**config.mk**
```make
export PLATFORM = ihp-sg13g2
export DESIGN_NAME = ble_packet_tx_flat
export DESIGN_NICKNAME = d
export VERILOG_FILES = /design/src/rtl/ble_packet_tx_if.sv /design/src/rtl/ble_packet_tx.sv /design/src/flat_wrapper.sv
export SDC_FILE = /design/constraint.sdc
export NUM_CORES = 1
export LEC_CHECK = 0
export ABC_AREA = 1
export BUFFER_PORTS_ARGS = -buffer_cell sg13g2_buf_2
export CORE_MARGIN = 20
export CORE_UTILIZATION = 45
export CTS_BUF_LIST = sg13g2_buf_8 sg13g2_buf_16
export CTS_CLUSTER_SIZE = 5
export DETAILED_ROUTE_END_ITERATION = 12
export REMOVE_ABC_BUFFERS = 1
export SYNTH_ARGS = -nofsm -noshare
export SYNTH_HDL_FRONTEND = slang
export SYNTH_SLANG_ARGS = --single-unit
```
**constraint.sdc**
```tcl
create_clock -name clk -period 2.25 [get_ports clk]
set_input_delay 0 -clock clk [delete_from_list [all_inputs] [get_ports clk]]
set_output_delay 0 -clock clk [all_outputs]
set_load 0.03 [all_outputs]
```
**src/rtl/ble_packet_tx_if.sv**
```systemverilog
// ---------------------------------------------------------------------------
// ble_packet_tx_if
// Host-side bundle for the BLE 1M packet transmitter.
//   start        : one-cycle packet request (host -> tx)
//   access_addr  : 32-bit access address, latched on start
//   channel      : whitening channel index 0..39, latched on start
//   pdu_len      : PDU length in bytes incl. 2-byte header (2..39)
//   byte_in      : PDU byte offered by the host
//   byte_valid   : byte_in valid
//   byte_ready   : holding register empty while a packet is in progress
//   update/value : bit-period strobe and current on-air bit
//   busy/done    : packet in progress / one-cycle completion pulse
//   error        : one-cycle pulse on bad length or byte underflow
//   tx_en        : I/Q valid
//   I_out/Q_out  : 4-bit square-wave quadrature samples
// ---------------------------------------------------------------------------
interface ble_packet_tx_if;
  logic        start;
  logic [31:0] access_addr;
  logic [5:0]  channel;
  logic [5:0]  pdu_len;
  logic [7:0]  byte_in;
  logic        byte_valid;
  logic        byte_ready;
  logic        update;
  logic        value;
  logic        busy;
  logic        done;
  logic        error;
  logic        tx_en;
  logic [3:0]  I_out;
  logic [3:0]  Q_out;

  modport master (
    output start, access_addr, channel, pdu_len, byte_in, byte_valid,
    input  byte_ready, update, value, busy, done, error, tx_en, I_out, Q_out
  );

  modport slave (
    input  start, access_addr, channel, pdu_len, byte_in, byte_valid,
    output byte_ready, update, value, busy, done, error, tx_en, I_out, Q_out
  );
endinterface

```
**src/rtl/ble_packet_tx.sv**
```systemverilog
// ---------------------------------------------------------------------------
// ble_packet_tx
// Builds a BLE 1M packet (preamble, access address, whitened PDU, whitened
// CRC24) from a host byte stream and serialises it at one bit per
// SAMPLES_PER_BIT clocks, with a square-wave FSK I/Q rendering of the stream.
// Ports:
//   clk : system clock
//   rst : synchronous active-high reset
//   bus : ble_packet_tx_if.slave (host handshake, bit stream, status, I/Q)
// ---------------------------------------------------------------------------
module ble_packet_tx #(
  parameter int          SAMPLES_PER_BIT = 16,
  parameter logic [23:0] CRC_INIT        = 24'h555555
) (
  input  logic           clk,
  input  logic           rst,
  ble_packet_tx_if.slave bus
);
  localparam int            SW          = $clog2(SAMPLES_PER_BIT);
  localparam logic [SW-1:0] SAMPLE_LAST = SW'(SAMPLES_PER_BIT - 1);

  typedef enum logic [2:0] {S_IDLE, S_PREAMBLE, S_ACCESS, S_PDU, S_CRC} state_t;

  state_t        r_state, w_state_next;
  logic [8:0]    r_cnt, w_cnt_next;       // bit index inside the current field
  logic [SW-1:0] r_sample;                // clock index inside the bit period
  logic [31:0]   r_aa;
  logic [5:0]    r_len;
  logic [7:0]    r_byte_sr;               // PDU byte currently on air
  logic [7:0]    r_hold;                  // host holding register
  logic          r_full;
  logic [23:0]   r_crc, w_crc_step;
  logic [6:0]    r_white, w_white_step;   // bit i = whitening position i
  logic          r_value, r_busy, r_done, r_error;
  logic [5:0]    r_phase;

  logic       w_bit_end, w_xfer, w_start_ok, w_bad_len, w_pull, w_underflow;
  logic       w_finish, w_load, w_raw, w_whiten, w_value_next, w_crc_fb, w_aa0;
  logic [8:0] w_pdu_last;

  assign w_bit_end  = r_busy && (r_sample == SAMPLE_LAST);
  assign w_xfer     = bus.byte_valid && bus.byte_ready;
  assign w_pdu_last = {r_len, 3'b000} - 9'd1;
  // The first preamble bit is produced before access_addr has been latched.
  assign w_aa0      = (r_state == S_IDLE) ? bus.access_addr[0] : r_aa[0];

  // Next-state / field sequencing
  always_comb begin
    w_state_next = r_state;
    w_cnt_next   = r_cnt;
    w_start_ok   = 1'b0;
    w_bad_len    = 1'b0;
    w_pull       = 1'b0;
    w_underflow  = 1'b0;
    w_finish     = 1'b0;
    case (r_state)
      S_IDLE: begin
        if (bus.start) begin
          if (bus.pdu_len < 6'd2 || bus.pdu_len > 6'd39) begin
            w_bad_len = 1'b1;
          end else begin
            w_start_ok   = 1'b1;
            w_state_next = S_PREAMBLE;
            w_cnt_next   = '0;
          end
        end
      end
      S_PREAMBLE: begin
        if (w_bit_end) begin
          if (r_cnt == 9'd7) begin
            w_state_next = S_ACCESS;
            w_cnt_next   = '0;
          end else begin
            w_cnt_next = r_cnt + 9'd1;
          end
        end
      end
      S_ACCESS: begin
        if (w_bit_end) begin
          w_cnt_next = (r_cnt == 9'd31) ? 9'd0 : r_cnt + 9'd1;
          if (r_cnt == 9'd31) begin
            w_pull       = 1'b1;
            w_state_next = r_full ? S_PDU : S_IDLE;
            w_underflow  = !r_full;
          end
        end
      end
      S_PDU: begin
        if (w_bit_end) begin
          if (r_cnt == w_pdu_last) begin
            w_state_next = S_CRC;
            w_cnt_next   = '0;
          end else begin
            w_cnt_next = r_cnt + 9'd1;
            if (r_cnt[2:0] == 3'd7) begin
              w_pull = 1'b1;
              if (!r_full) begin
                w_underflow  = 1'b1;
                w_state_next = S_IDLE;
                w_cnt_next   = '0;
              end
            end
          end
        end
      end
      S_CRC: begin
        if (w_bit_end) begin
          if (r_cnt == 9'd23) begin
            w_finish     = 1'b1;
            w_state_next = S_IDLE;
            w_cnt_next   = '0;
          end else begin
            w_cnt_next = r_cnt + 9'd1;
          end
        end
      end
      default: w_state_next = S_IDLE;
    endcase
  end

  // Unwhitened bit for the period that starts after this edge
  always_comb begin
    w_raw    = 1'b0;
    w_whiten = 1'b0;
    case (w_state_next)
      S_PREAMBLE: w_raw = w_cnt_next[0] ^ w_aa0;  // alternates into AA[0]
      S_ACCESS:   w_raw = r_aa[w_cnt_next[4:0]];
      S_PDU: begin
        w_raw    = w_pull ? r_hold[0] : r_byte_sr[w_cnt_next[2:0]];
        w_whiten = 1'b1;
      end
      S_CRC: begin
        // Frozen CRC goes out from position 23 down to position 0.
        w_raw    = r_crc[5'd23 - w_cnt_next[4:0]];
        w_whiten = 1'b1;
      end
      default: ;
    endcase
  end

  assign w_load       = w_start_ok || w_bit_end;
  assign w_value_next = w_raw ^ (w_whiten & r_white[6]);
  assign w_crc_fb     = w_raw ^ r_crc[23];
  assign w_crc_step   = {r_crc[22:0], w_crc_fb} ^ (w_crc_fb ? 24'h00065A : 24'h000000);
  // x^7+x^4+1: position 6 feeds back into position 0 and is XORed into 4.
  assign w_white_step = {r_white[5:4], r_white[3] ^ r_white[6], r_white[2:0], r_white[6]};

  always_ff @(posedge clk) begin
    if (rst) begin
      r_state   <= S_IDLE;
      r_cnt     <= '0;
      r_sample  <= '0;
      r_aa      <= '0;
      r_len     <= '0;
      r_byte_sr <= '0;
      r_hold    <= '0;
      r_full    <= 1'b0;
      r_crc     <= CRC_INIT;
      r_white   <= 7'h01;
      r_value   <= 1'b0;
      r_busy    <= 1'b0;
      r_done    <= 1'b0;
      r_error   <= 1'b0;
      r_phase   <= '0;
    end else begin
      r_state <= w_state_next;
      r_cnt   <= w_cnt_next;
      r_busy  <= (w_state_next != S_IDLE);
      r_done  <= w_finish;
      r_error <= w_bad_len | w_underflow;

      if (w_state_next == S_IDLE || !r_busy || r_sample == SAMPLE_LAST)
        r_sample <= '0;
      else
        r_sample <= r_sample + SW'(1);

      if (w_load)
        r_value <= w_value_next;

      if (w_start_ok) begin
        r_aa    <= bus.access_addr;
        r_len   <= bus.pdu_len;
        r_crc   <= CRC_INIT;
        // position0 = 1, positions 1..6 = channel[5]..channel[0]
        r_white <= {bus.channel[0], bus.channel[1], bus.channel[2],
                    bus.channel[3], bus.channel[4], bus.channel[5], 1'b1};
      end else if (w_load) begin
        if (w_state_next == S_PDU)
          r_crc <= w_crc_step;
        if (w_whiten)
          r_white <= w_white_step;
      end

      if (w_pull && r_full)
        r_byte_sr <= r_hold;
      if (w_xfer)
        r_hold <= bus.byte_in;

      // A transfer coinciding with a pull leaves the register full.
      if (w_state_next == S_IDLE) r_full <= 1'b0;
      else if (w_xfer)            r_full <= 1'b1;
      else if (w_pull)            r_full <= 1'b0;

      if (w_state_next == S_IDLE) r_phase <= '0;
      else if (r_busy)            r_phase <= r_value ? r_phase + 6'd1 : r_phase - 6'd1;
    end
  end

  assign bus.byte_ready = !r_full && r_busy;
  assign bus.update     = r_busy && (r_sample == '0);
  assign bus.value      = r_value;
  assign bus.busy       = r_busy;
  assign bus.done       = r_done;
  assign bus.error      = r_error;
  assign bus.tx_en      = r_busy;
  assign bus.I_out      = (r_busy && !r_phase[5]) ? 4'd15 : 4'd0;
  // (phase+16)[5] equals phase[5]^phase[4]: the +16 carries into bit 5 iff bit 4 is set.
  assign bus.Q_out      = (r_busy && !(r_phase[5] ^ r_phase[4])) ? 4'd15 : 4'd0;
endmodule
```
**src/flat_wrapper.sv**
```systemverilog
// flat-port wrapper written by rule: the top's interface ports become plain ports
module ble_packet_tx_flat 
#(
  parameter int          SAMPLES_PER_BIT = 16,
  parameter logic [23:0] CRC_INIT        = 24'h555555
)
  (clk, rst, bus_start, bus_access_addr, bus_channel, bus_pdu_len, bus_byte_in, bus_byte_valid, bus_byte_ready, bus_update, bus_value, bus_busy, bus_done, bus_error, bus_tx_en, bus_I_out, bus_Q_out);
  ble_packet_tx_if bus_i ();
  input  logic clk;
  input  logic rst;
  input wire logic [$bits(bus_i.start)-1:0] bus_start;
  input wire logic [$bits(bus_i.access_addr)-1:0] bus_access_addr;
  input wire logic [$bits(bus_i.channel)-1:0] bus_channel;
  input wire logic [$bits(bus_i.pdu_len)-1:0] bus_pdu_len;
  input wire logic [$bits(bus_i.byte_in)-1:0] bus_byte_in;
  input wire logic [$bits(bus_i.byte_valid)-1:0] bus_byte_valid;
  output wire logic [$bits(bus_i.byte_ready)-1:0] bus_byte_ready;
  output wire logic [$bits(bus_i.update)-1:0] bus_update;
  output wire logic [$bits(bus_i.value)-1:0] bus_value;
  output wire logic [$bits(bus_i.busy)-1:0] bus_busy;
  output wire logic [$bits(bus_i.done)-1:0] bus_done;
  output wire logic [$bits(bus_i.error)-1:0] bus_error;
  output wire logic [$bits(bus_i.tx_en)-1:0] bus_tx_en;
  output wire logic [$bits(bus_i.I_out)-1:0] bus_I_out;
  output wire logic [$bits(bus_i.Q_out)-1:0] bus_Q_out;
  assign bus_i.start = bus_start;
  assign bus_i.access_addr = bus_access_addr;
  assign bus_i.channel = bus_channel;
  assign bus_i.pdu_len = bus_pdu_len;
  assign bus_i.byte_in = bus_byte_in;
  assign bus_i.byte_valid = bus_byte_valid;
  assign bus_byte_ready = bus_i.byte_ready;
  assign bus_update = bus_i.update;
  assign bus_value = bus_i.value;
  assign bus_busy = bus_i.busy;
  assign bus_done = bus_i.done;
  assign bus_error = bus_i.error;
  assign bus_tx_en = bus_i.tx_en;
  assign bus_I_out = bus_i.I_out;
  assign bus_Q_out = bus_i.Q_out;
  ble_packet_tx #(.SAMPLES_PER_BIT(SAMPLES_PER_BIT), .CRC_INIT(CRC_INIT)) u_core (.clk(clk), .rst(rst), .bus(bus_i));
endmodule
```
# Yosys cells after proc, flatten, opt, wreduce, memory -nomap -nowiden
# Index checks and enable logic that the tools add are counted.
[totals]
reg_bits = 112
inputBits = 56
output_inout_bits = 15
wordCells = 156
[op_classes]
add_sub_neg = 6
order_cmp = 5
eq_ne = 20
n_mux = 66
n_bitwise = 10
reduce_logical = 32
[op_table]
columns = ["cell", "count"]
rows = [
  ["$mux 9", 12],
  ["$pmux 9 s5", 1],
  ["$mux 3", 12],
  ["$mux 1", 26],
  ["$xor 24x24->24", 1],
  ["$mux 7", 3],
  ["$eq 9x5->1 const B", 2],
  ["$pmux 3 s5", 1],
  ["$eq 3x2->1 const B", 4],
  ["$lt 5x6->1 const B", 2],
  ["$mux 11", 1],
  ["$bmux 1 s5", 2],
  ["$add 9x1->9 const B", 1],
  ["$eq 3x3->1 const B", 3],
  ["$eq 9x3->1 const B", 1],
  ["$eq 9x9->1", 1],
  ["$sub 9x1->9 const B", 1],
  ["$mux 4", 2],
  ["$ne 2x1->1 const B", 4],
  ["$reduce_or 2->1", 4],
  ["$logic_and 1x1->1", 7],
  ["$reduce_and 7->1", 1],
  ["$add 6x1->6 const B", 1],
  ["$eq 3x1->1 const B", 2],
  ["other kinds (26)", 44],
]

# Longest topological paths before layout
# Gate-level depths: netlist (run 1).
[logic_depth]
depth_word = 13
depth_mapped = 27
ltp_nobuf = 24

# Worst setup path before layout (run 1)
# OpenSTA, ideal clock, no wires.
[synth_path]
path_type = "reg2reg"
from = "register u_core.r_busy, in the netlist u_core.bus.busy"
to = "register u_core.r_crc[10]"
setup_time_ns = 0.118
arrival_time_ns = 1.911
required_time_ns = 2.132
setup_slack_ns = 0.221
stages_incl_launch_ff = 24
n_path_buf = 5
period_less_slack_ns = 2.029
cell_sequence = "dfrbpq_1 -> buf_8 -> inv_2 -> nor3_2 -> nand2_2 -> nand3_1 -> buf_2 -> nand2_2 -> buf_4 -> buf_8 -> nand2_1 -> nand3_1 -> nand2_1 -> nand2_1 -> nand2_1 -> nand2_1 -> nand3_1 -> nand3_1 -> nand3_1 -> buf_2 -> nand2_2 -> nand2_1 -> nand3_1 -> nand2_1"
[synth_via]
elab_chain_cells = 10
word_cells_on_any_way = 33
classes_between = "1 x add/sub; 4 x eq/ne; 22 x mux; 3 x bitwise; 3 x reduce/logical"
[synth_lines]
columns = ["item", "line_no", "text"]
rows = [
  ["start: declaration", "ble_packet_tx.sv:34", "logic r_value, r_busy, r_done, r_error;"],
  ["start signal: assignment", "ble_packet_tx.sv:168", "r_busy <= (w_state_next != S_IDLE);"],
  ["$logic_and 1x1->1 (*)", "ble_packet_tx.sv:41", "assign w_bit_end = r_busy && (r_sample == SAMPLE_LAST);"],
  ["$mux 9, on equally long branches", "--", ""],
  ["$pmux 9 s5", "ble_packet_tx.sv:56", "case (r_state)"],
  ["$sub 5x5->5 / $bmux 1 s3 (equally long branches)", "ble_packet_tx.sv:134, ble_packet_tx.sv:129", ""],
  ["$bmux 1 s5 / $mux 1 (equally long branches)", "ble_packet_tx.sv:134, ble_packet_tx.sv:129", ""],
  ["$mux 1, on equally long branches", "ble_packet_tx.sv:134, ble_packet_tx.sv:129", ""],
  ["$pmux 1 s4", "ble_packet_tx.sv:125", "case (w_state_next)"],
  ["$xor 1x1->1", "ble_packet_tx.sv:143", "assign w_crc_fb = w_raw ^ r_crc[23];"],
  ["$mux 11", "ble_packet_tx.sv:144", "assign w_crc_step = {r_crc[22:0], w_crc_fb} ^ (w_crc_fb ? 24'h00065A : 24'h000000);"],
  ["$xor 24x24->24", "ble_packet_tx.sv:144", ""],
  ["end signal: assignment", "ble_packet_tx.sv:189", "r_crc <= w_crc_step;"],
  ["end: declaration", "ble_packet_tx.sv:32", "logic [23:0] r_crc, w_crc_step;"],
]
# Mark *: on every way between the ends. The rest lies on a longest branch, timed or not. The select of a mux whose other input is x is not followed.
# A chain may end at the register's enable or synchronous reset.

# Worst setup path in the final report (run 1)
[layout_path]
from = "register u_core.r_sample[2]"
to = "register u_core.r_crc[6]"
[layout_via]
elab_chain_cells = 11
word_cells_on_any_way = 34
classes_between = "1 x add/sub; 5 x eq/ne; 22 x mux; 3 x bitwise; 3 x reduce/logical"
[layout_lines]
columns = ["item", "line_no", "text"]
rows = [
  ["start: declaration", "ble_packet_tx.sv:26", "logic [SW-1:0] r_sample;"],
  ["start signal: assignment", "ble_packet_tx.sv:175", "r_sample <= r_sample + SW'(1);"],
  ["$eq 4x4->1 (*)", "ble_packet_tx.sv:41", ""],
  ["$logic_and 1x1->1 (*)", "ble_packet_tx.sv:41", ""],
  ["$mux 9, on equally long branches", "--", ""],
  ["$pmux 9 s5", "ble_packet_tx.sv:56", ""],
  ["$sub 5x5->5 / $bmux 1 s3 (equally long branches)", "ble_packet_tx.sv:134, ble_packet_tx.sv:129", ""],
  ["$bmux 1 s5 / $mux 1 (equally long branches)", "ble_packet_tx.sv:134, ble_packet_tx.sv:129", ""],
  ["$mux 1, on equally long branches", "ble_packet_tx.sv:134, ble_packet_tx.sv:129", ""],
  ["$pmux 1 s4", "ble_packet_tx.sv:125", ""],
  ["$xor 1x1->1", "ble_packet_tx.sv:143", ""],
  ["$mux 11", "ble_packet_tx.sv:144", ""],
  ["$xor 24x24->24", "ble_packet_tx.sv:144", ""],
]
# Marked as above.

==> results of run 1 <==
==> Yosys cell counts (all sizes together) <==
master,number
nor4,1
inv,118
nand2,168
and3,1
nand3,76
xor2,5
o21ai,85
a22oi,9
nor2b,5
dfrbpq,112
nor3,9
a21oi,112
buf,52
nor2,54
tiehi,1
nand3b,4
nand4,2
xnor2,12
nand2b,10
and2,3
a21o,6
==> final cells by class <==
class	count	area [um^2]
timing repair buffer	221	2560
fill	1321	9410
multi-input combinational	562	5070
inverter	118	677
sequential	112	5490
tie	112	813
clock buffer	17	749
==> cell families (layout without fill, tap and decap cells) <==
| family | after synthesis | in the layout | synth area share [%] |
|---|---|---|---|
| simple gates | 333 | 333 | 23.3 |
| other cells | 1 | 112 | 0.0629 |
| compound gates | 212 | 212 | 17.0 |
| flops | 112 | 112 | 47.5 |
| xor+xnor | 17 | 17 | 2.14 |
| buf+inv | 170 | 356 | 10.0 |
==> sequential cells by signal, indices dropped and copies added, names as in the netlist <==
name and flops:
u_core.r_aa 32, u_core.r_crc 24, u_core.r_cnt 9, u_core.r_byte_sr 8, u_core.r_hold 8, u_core.r_white 7, u_core.r_len 6, u_core.r_phase 6
u_core.r_sample 4, u_core.r_state 3, u_core.bus.busy 1, u_core.bus.done 1, u_core.bus.error 1, u_core.bus.value 1, u_core.r_full 1
==> final timing paths <==
path                 startpoint         endpoint  slack (ns)
min              bus_byte_valid    u_core.r_full        0.05
max          u_core.r_sample[2]  u_core.r_crc[6]       0.004
min reg2reg     u_core.r_aa[11]  u_core.r_aa[11]        0.29
max reg2reg  u_core.r_sample[2]  u_core.r_crc[6]       0.004
==> repair_timing <==
| item | in CTS | in global routing |
|---|---|---|
| endpoints found under the setup margin | 7 | 31 |
| setup buffers | 1 | 33 |
| pin swaps | 1 | 37 |
| endpoints found under the hold margin | 54 | 0 |
| hold buffers | 54 | 0 |
| gates resized for setup | 0 | 90 |
==> per-layer routing <==
layer | vias to the layer above | routed length [um] | track usage (%)
Metal5 | - | 0 | 0
Metal2 | 2516 | 12800 | 18.8
Metal1 | 3304 | - | -
Metal4 | 0 | 562 | 0
Metal3 | 103 | 9130 | 11.6
==> power by group through the flow <==
stage | Combinational, W | Sequential (W) | Clock [W]
2_1_floorplan | 0.000232 | 0.00282 | 0
3_3_place_gp | 0.000352 | 0.00281 | 0
3_5_place_dp | 0.000356 | 0.00281 | 0
4_1_cts | 0.000417 | 0.00279 | 0.00164
5_1_grt | 0.000490 | 0.00279 | 0.00171
6_report | 0.000435 | 0.00279 | 0.00161
==> critical path, cell delays in order, from the launching register on <==
cell and delay, ns:
dfrbpq_2 0.20, nand3_1 0.17, nor3_2 0.20, nand2_2 0.11, nand3_1 0.09, nand2_2 0.11, buf_8 0.11, buf_16 0.08
buf_8 0.07, nand2_1 0.03, nand3_1 0.09, nand2_1 0.08, nand2_2 0.05, nand2_2 0.04, nand2_2 0.05, nand2_2 0.04
nand2_2 0.06, nor2b_2 0.06, nor2b_2 0.05, nand3_1 0.05, buf_4 0.12, nand2_2 0.10, nand2_2 0.05, nand3_1 0.07
nand2_1 0.04
==> stage by stage <==
step	setup slack [ns]	instances	hold WS [ns]
after floorplan	-1.24	904	0.0527
after global placement	-0.0292	1037	0.165
after detailed placement	-0.0670	1037	0.166
after CTS	0.00112	1109	0.0411
after global routing	-0.150	1142	0.0546
final	0.00365	1142	0.0512
==> impl_metrics.yaml, run 1 <==
yosys:
  synth.ff_latch_count: 112
  syn_inst: 845
  ys_seq_area_share_pct: 47.5
  ys_types: 31
  syn_area_per_cell_um2: 13.7
  synth_top_area_share_pct: 47.5
  yosys.area.top_type: "dfrbpq_1"
  synth_area_um2: 11500
  ys.warnings.count: 1
  synth.area.top_cells: "dfrbpq_1, nand2_1, a21oi_1"
critical_path:
  worst_ep_required_time_ns: 2.43
  worstSetupStartpointType: "flop"
  critPathMaxFanout: 7
  endpoint_kind: "flop"
  arrival_ns: 2.42
  ff2ff_path_depth: 24
  critical_path_class: "reg2reg"
grt:
  grt_overflow: 0
  grt_pass1_vias: 5919
  grt_pass1_wl_um: 34900
  grt_use_total_pct: 7.40
  grt_max_degree: 17
  antenna_found_initial: 0
power:
  power_frac_seq_pct: 57.7
  powerDensity_nw_per_um2: 315
  combPwrFrac_pct: 9.0
  p_switching_w: 0.000815
  p_clk_share_pct: 33.3
  p_int_w: 0.00402
  power_leakage_nw: 688
  total_power_w: 0.00483
  p_sw_share_pct: 16.9
  peakVddDrop_uv: 4740
timing:
  setup_viol: 0
  period_needed_ns: 2.25
  finalSetupTns_ns: 0
  maxSlewViolCount: 0
  rsz0062_at_grt: "yes"
  post-route-period-util_pct: 99.8
  drv_fanout: 1
  worstMarginPinSlew_ns: 0.333
  max_clock_freq_mhz: 445
  clock_skew_ns: 0.00215
  maxSlewHeadroom_pct: 86.7
  finalHoldViolations: 0
route:
  ant_nets: 0
  wire_per_inst_um: 19.7
  vias: 5923
  first_pass_iters: 4
  wirelength_um: 22500
  drtIter0Drc: 277
  drcViolationCount: 0
  viasPerCell: 5.19
placed_design:
  gp_routability_congestion: 0.511
  dpl-instance-area_um2: 13000
  port_buffers: 70
  hpwl_um: 16300
clocking:
  root_buffer: "buf_8"
  path_clk_slew_ns: 0.03
  clkLatencyLatePin_ns: 0.30
  cts_tree: "built"
  clock_path_buffers: 2
  cts_buffers: 17
  cts_htree_levels: 4
  cts.sinks: 112
worst_hold_path:
  min_path_cells: 4
  holdCritPathClass: "in2reg"
floorplanning:
  start_util_pct: 46.6
  core_um2: 24800
  die_w_um: 200
  pin_count: 71
  taps: 0
  rows: 41
  dieArea_um2: 40100
  die_h_um: 200
finish:
  finish.instance_area_um2: 15400
  nNetsFinal: 1200
  final_common_cell: "nand2_1"
  drive_gt1_share_pct: 15.8
  antenna_cells: 0
  final_util_pct: 62.0
  syn2layout_area_growth_pct: 33.0
  final_cell_mix: "nand2_1, tiehi, inv_1, a21oi_1, dfrbpq_1"
status:
  violations: "fanout limit"
  status: "finished with violations"
run:
  max-cap-violations: 0
Note: power is estimated with default switching activity, not from simulation.
==> run 2: changes to the inputs <==
--- a/config.mk
+++ b/config.mk
@@ -13,6 +13,7 @@
 export CTS_CLUSTER_SIZE = 5
 export DETAILED_ROUTE_END_ITERATION = 12
 export REMOVE_ABC_BUFFERS = 1
+export SLEW_MARGIN = 20
 export SYNTH_ARGS = -nofsm -noshare
 export SYNTH_HDL_FRONTEND = slang
 export SYNTH_SLANG_ARGS = --single-unit
==> constraint.sdc (replaced) <==
create_clock -name clk -period 2.54 [get_ports clk]
set_input_delay 0 -clock clk [delete_from_list [all_inputs] [get_ports clk]]
set_output_delay 0 -clock clk [all_outputs]
set_load 0.03 [all_outputs]
==> impl_metrics.yaml, run 2 (synthesized netlist as in run 1, its figures left out) <==
clocking:
  root_buffer: "buf_8"
  cts_buffers: 17
  cts_tree: "built"
  clkLatencyLatePin_ns: 0.31
  clock_path_buffers: 2
  cts.sinks: 112
  path_clk_slew_ns: 0.03
  cts_htree_levels: 4
finish:
  nNetsFinal: 1165
  final_cell_mix: "nand2_1, inv_1, a21oi_1, dfrbpq_1, tiehi"
  drive_gt1_share_pct: 10.3
  regMostFlops: "u_core.r_aa"
  final_common_cell: "nand2_1"
  syn2layout_area_growth_pct: 26.4
  reg_top3: "u_core.r_aa x32, u_core.r_crc x24, u_core.r_cnt x9"
  antenna_cells: 0
  final_util_pct: 58.9
  largest_reg_flops: 32
  finish.instance_area_um2: 14600
timing:
  clock_skew_ns: 0.0105
  maxSlewHeadroom_pct: 85.4
  drv_fanout: 1
  setup_viol: 0
  period_needed_ns: 2.33
  maxSlewViolCount: 0
  finalHoldViolations: 0
  max_clock_freq_mhz: 430
  worstMarginPinSlew_ns: 0.365
  post-route-period-util_pct: 91.7
grt:
  antenna_found_initial: 0
  grt_max_degree: 17
  grt_overflow: 0
  grt_use_total_pct: 7.73
  grt_pass1_vias: 5966
  use_metal4_pct: 0
  grt_util_metal2_pct: 20.2
  grtUsagemetal3_pct: 11.7
  gr-max-usage-layer: "Metal2"
  grt_pass1_wl_um: 35900
route:
  drtIter0Drc: 261
  first_pass_iters: 4
  wirelength_um: 21900
  ant_nets: 0
  viasPerCell: 5.25
  wl_metal4_um: 639
  drcViolationCount: 0
  wl_metal2_um: 12100
  vias: 5807
  metal3_length_um: 9100
  wire_per_inst_um: 19.8
critical_path:
  crit_path_frequent_cell: "nand2_1"
  endpoint_kind: "flop"
  critical_path_class: "reg2reg"
  critPathMaxFanout: 7
  worstSetupStartpointType: "flop"
  worst_ep_required_time_ns: 2.72
  max_stage_delay_ns: 0.20
  crit_chain: "nand3_1 > nor3_2 > buf_1 > nand2_2 > inv_2 > nand3b_1 > nand2_1 > buf_1 > inv_4 > buf_1 > nand2_1 > nand2_1 > nand2_1 > nand3_1 > nand3_1 > buf_4 > nand2_2 > nand2_2 > nand2_2 > nand2_1 > nand3_1 > nand2_1"
  slowest_stage: "dfrbpq_1"
  arrival_ns: 2.51
floorplanning:
  rows: 41
  dieArea_um2: 40100
  start_util_pct: 46.6
  taps: 0
  pin_count: 71
  die_h_um: 200
  die_w_um: 200
  core_um2: 24800
placed_design:
  hpwl_um: 16900
  port_buffers: 70
  dpl-instance-area_um2: 12900
  gp_routability_congestion: 0.507
worst_hold_path:
  holdCritPathClass: "in2reg"
status:
  status: "finished with violations"
  violations: "fanout limit"
power:
  powerDensity_nw_per_um2: 292
  power_leakage_nw: 711
  peakVddDrop_uv: 29800
run:
  max-cap-violations: 0
## run 2: cell types whose count changed in the layout (fill, tap and decap cells not counted), sizes merged
cell	previous run	this run
dlygate4sd3	54	53
buf	184	150
## run 2: metal layers
layer   part of all wire [%]  up-vias
Metal1                     -     3229
Metal2                    55     2480
Metal3                    41       93
Metal4                   2.9        5
Metal5                  0.26        -
## run 2: worst paths after layout
check,depth (start not counted),endpoint,startpoint,slack (ns)
min reg2reg,1,u_core.r_sample[0],u_core.r_sample[0],0.29
max,22,u_core.r_crc[10],u_core.r_sample[0],0.21
min,4,u_core.r_full,bus_byte_valid,0.01
max reg2reg,22,u_core.r_crc[10],u_core.r_sample[0],0.21
## run 2: through the flow
step | std cells | setup TNS, ns | hold WS [ns] | total power (W) | setup WS (ns)
global route | 1107 | -0.00892 | 0.0183 | 0.00442 | -0.00892
floorplan | 904 | -12.79 | 0.0527 | 0.00270 | -0.953
global placement | 1031 | 0 | 0.159 | 0.00281 | 0.272
detailed placement | 1031 | 0 | 0.170 | 0.00281 | 0.143
CTS | 1101 | 0 | 0.00306 | 0.00429 | 0.129
finish | 1107 | 0 | 0.0143 | 0.00427 | 0.212
## run 2: what timing repair did
item | CTS | global route
hold buffers | 53 | 0
resized for setup | 0 | 4
setup endpoints to repair | 0 | 7
endpoints found under the hold margin | 54 | 0
setup buffers | 0 | 6
## run 2: report_power, final
| part | total (W) | internal (W) | switching, W |
|---|---|---|---|
| Combinational | 0.000372 | 0.000158 | 0.000214 |
| Clock | 0.00142 | 0.000944 | 0.000480 |
| Sequential | 0.00247 | 0.00245 | 0.0000189 |
| Total | 0.00427 | 0.00355 | 0.000713 |
## run 2: area by class of cell
| type | count | area (um^2) |
|---|---|---|
| fill | 1388 | 10200 |
| timing repair buffer | 186 | 1980 |
| inverter | 118 | 657 |
| clock buffer | 17 | 749 |
| sequential | 112 | 5490 |
| multi-input combinational | 562 | 4900 |
| tie | 112 | 813 |
## run 2: critical path, delay by kind of cell (launching register included)
| kind | cells | cell delay (ns) |
|---|---|---|
| DFF | 1 | 0.20 |
| and+or+nand+nor | 16 | 1.38 |
| buffers and inverters | 6 | 0.62 |
==> run 3: changes to the inputs <==
--- a/config.mk
+++ b/config.mk
@@ -12,8 +12,7 @@
 export CTS_BUF_LIST = sg13g2_buf_8 sg13g2_buf_16
 export CTS_CLUSTER_SIZE = 5
 export DETAILED_ROUTE_END_ITERATION = 12
-export REMOVE_ABC_BUFFERS = 1
-export SLEW_MARGIN = 20
+export SLEW_MARGIN = 25
 export SYNTH_ARGS = -nofsm -noshare
 export SYNTH_HDL_FRONTEND = slang
 export SYNTH_SLANG_ARGS = --single-unit
==> impl_metrics.yaml, run 3 (synthesized netlist as in run 1, its figures left out) <==
critical_path:
  endpoint_kind: "flop"
  worstSetupStartpointType: "flop"
  critical_path_class: "reg2reg"
  critPathMaxFanout: 7
  arrival_ns: 2.48
  worst_ep_required_time_ns: 2.73
route:
  wire_per_inst_um: 19.5
  viasPerCell: 5.26
  vias: 5824
  drtIter0Drc: 235
  first_pass_iters: 4
  ant_nets: 0
  wirelength_um: 21600
  drcViolationCount: 0
floorplanning:
  taps: 0
  core_um2: 24800
  start_util_pct: 46.6
  pin_count: 71
  dieArea_um2: 40100
  die_h_um: 200
  rows: 41
  die_w_um: 200
clocking:
  cts_htree_levels: 4
  cts_buffers: 17
  root_buffer: "buf_8"
  path_clk_slew_ns: 0.03
  clkLatencyLatePin_ns: 0.30
  cts.sinks: 112
  cts_tree: "built"
  clock_path_buffers: 2
finish:
  drive_gt1_share_pct: 10.2
  final_common_cell: "nand2_1"
  reg_top3: "u_core.r_aa x32, u_core.r_crc x24, u_core.r_cnt x9"
  antenna_cells: 0
  fill_cells: 1350
  regMostFlops: "u_core.r_aa"
  final_cell_mix: "nand2_1, inv_1, a21oi_1, dfrbpq_1, tiehi"
  largest_reg_flops: 32
  syn2layout_area_growth_pct: 26.5
  finish.instance_area_um2: 14600
  nNetsFinal: 1165
  final_util_pct: 58.9
run:
  max-cap-violations: 0
timing:
  maxSlewViolCount: 0
  finalSetupTns_ns: 0
  max_clock_freq_mhz: 437
  rsz0062_at_grt: "no"
  clock_skew_ns: 0.00489
  period_needed_ns: 2.29
  drv_fanout: 1
  setup_viol: 0
  maxSlewHeadroom_pct: 85.6
  post-route-period-util_pct: 90.1
  finalHoldViolations: 0
  worstMarginPinSlew_ns: 0.361
status:
  status: "finished with violations"
  violations: "fanout limit"
placed_design:
  gp_routability_congestion: 0.502
  dpl-instance-area_um2: 12900
  port_buffers: 70
  hpwl_um: 16700
grt:
  grt_max_degree: 17
  antenna_found_initial: 0
  grt_pass1_vias: 5903
  grt_overflow: 0
  grt_pass1_wl_um: 35100
  grt_use_total_pct: 7.55
power:
  peakVddDrop_uv: 13400
  power_leakage_nw: 719
  powerDensity_nw_per_um2: 292
  total_power_w: 0.00427
worst_hold_path:
  holdCritPathClass: "in2reg"
-- run 3: cell count changes in the layout (fill, tap and decap cells not counted), sizes merged --
cell         delta
buf             -1
dlygate4sd3     +1
-- run 3: final cells by class --
cell class	count	area (um^2)	area share, %
clock buffer	17	749	5.13
inverter	118	657	4.50
multi-input combinational	562	4900	33.6
sequential	112	5490	37.6
tie	112	813	5.57
timing repair buffer	186	1990	13.6
-- run 3: metrics by stage --
stage	setup WS [ns]	std cells	hold WS, ns
floorplan	0.511	956	0.0995
global placement	0.0899	1033	0.162
detailed placement	0.0395	1033	0.168
CTS	0.0127	1104	0.0597
global route	0.00297	1107	0.0854
finish	0.252	1107	0.0613
-- run 3: worst paths after layout --
| check | slack [ns] | start | cells past startpoint | endpoint |
|---|---|---|---|---|
| max | 0.25 | u_core.r_sample[0] | 20 | u_core.r_crc[6] |
| min | 0.06 | bus_byte_valid | 4 | u_core.r_full |
| max reg2reg | 0.25 | u_core.r_sample[0] | 20 | u_core.r_crc[6] |
| min reg2reg | 0.29 | u_core.r_byte_sr[3] | 2 | u_core.r_byte_sr[3] |
-- run 3: metal layers --
layer | vias to the layer above | routed length [um] | global-route usage (%)
Metal1 | 3226 | - | -
Metal2 | 2497 | 11800 | 19.4
Metal5 | - | 0 | 0
Metal3 | 101 | 9110 | 11.5
Metal4 | 0 | 721 | 0.156
-- run 3: report_power, final --
group | internal [W] | switching, W
logic | 0.000160 | 0.000214
registers | 0.00245 | 0.0000192
clock network | 0.000943 | 0.000478
total | 0.00356 | 0.000711
-- run 3: timing repair --
item | CTS | global route
gates resized for setup | 0 | 3
endpoints found under the hold margin | 54 | 0
hold buffers | 54 | 0
setup endpoints to repair | 0 | 8
setup buffers | 0 | 3
-- run 3: critical path, cell delays in order, from the launching register on --
cell and delay (ns):
dfrbpq_1 0.21, nand3_1 0.16, nor3_2 0.18, nand2_2 0.09
inv_2 0.07, nand3b_1 0.18, nand2_1 0.21, buf_2 0.16
a21oi_1 0.07, o21ai_1 0.05, nand3_1 0.08, nand3_1 0.05
nand2_1 0.06, nand2_1 0.04, nor2b_2 0.13, nand2_2 0.09
nand2_2 0.09, nand2_2 0.08, nand2_1 0.05, nand3_1 0.07
nand2_1 0.04
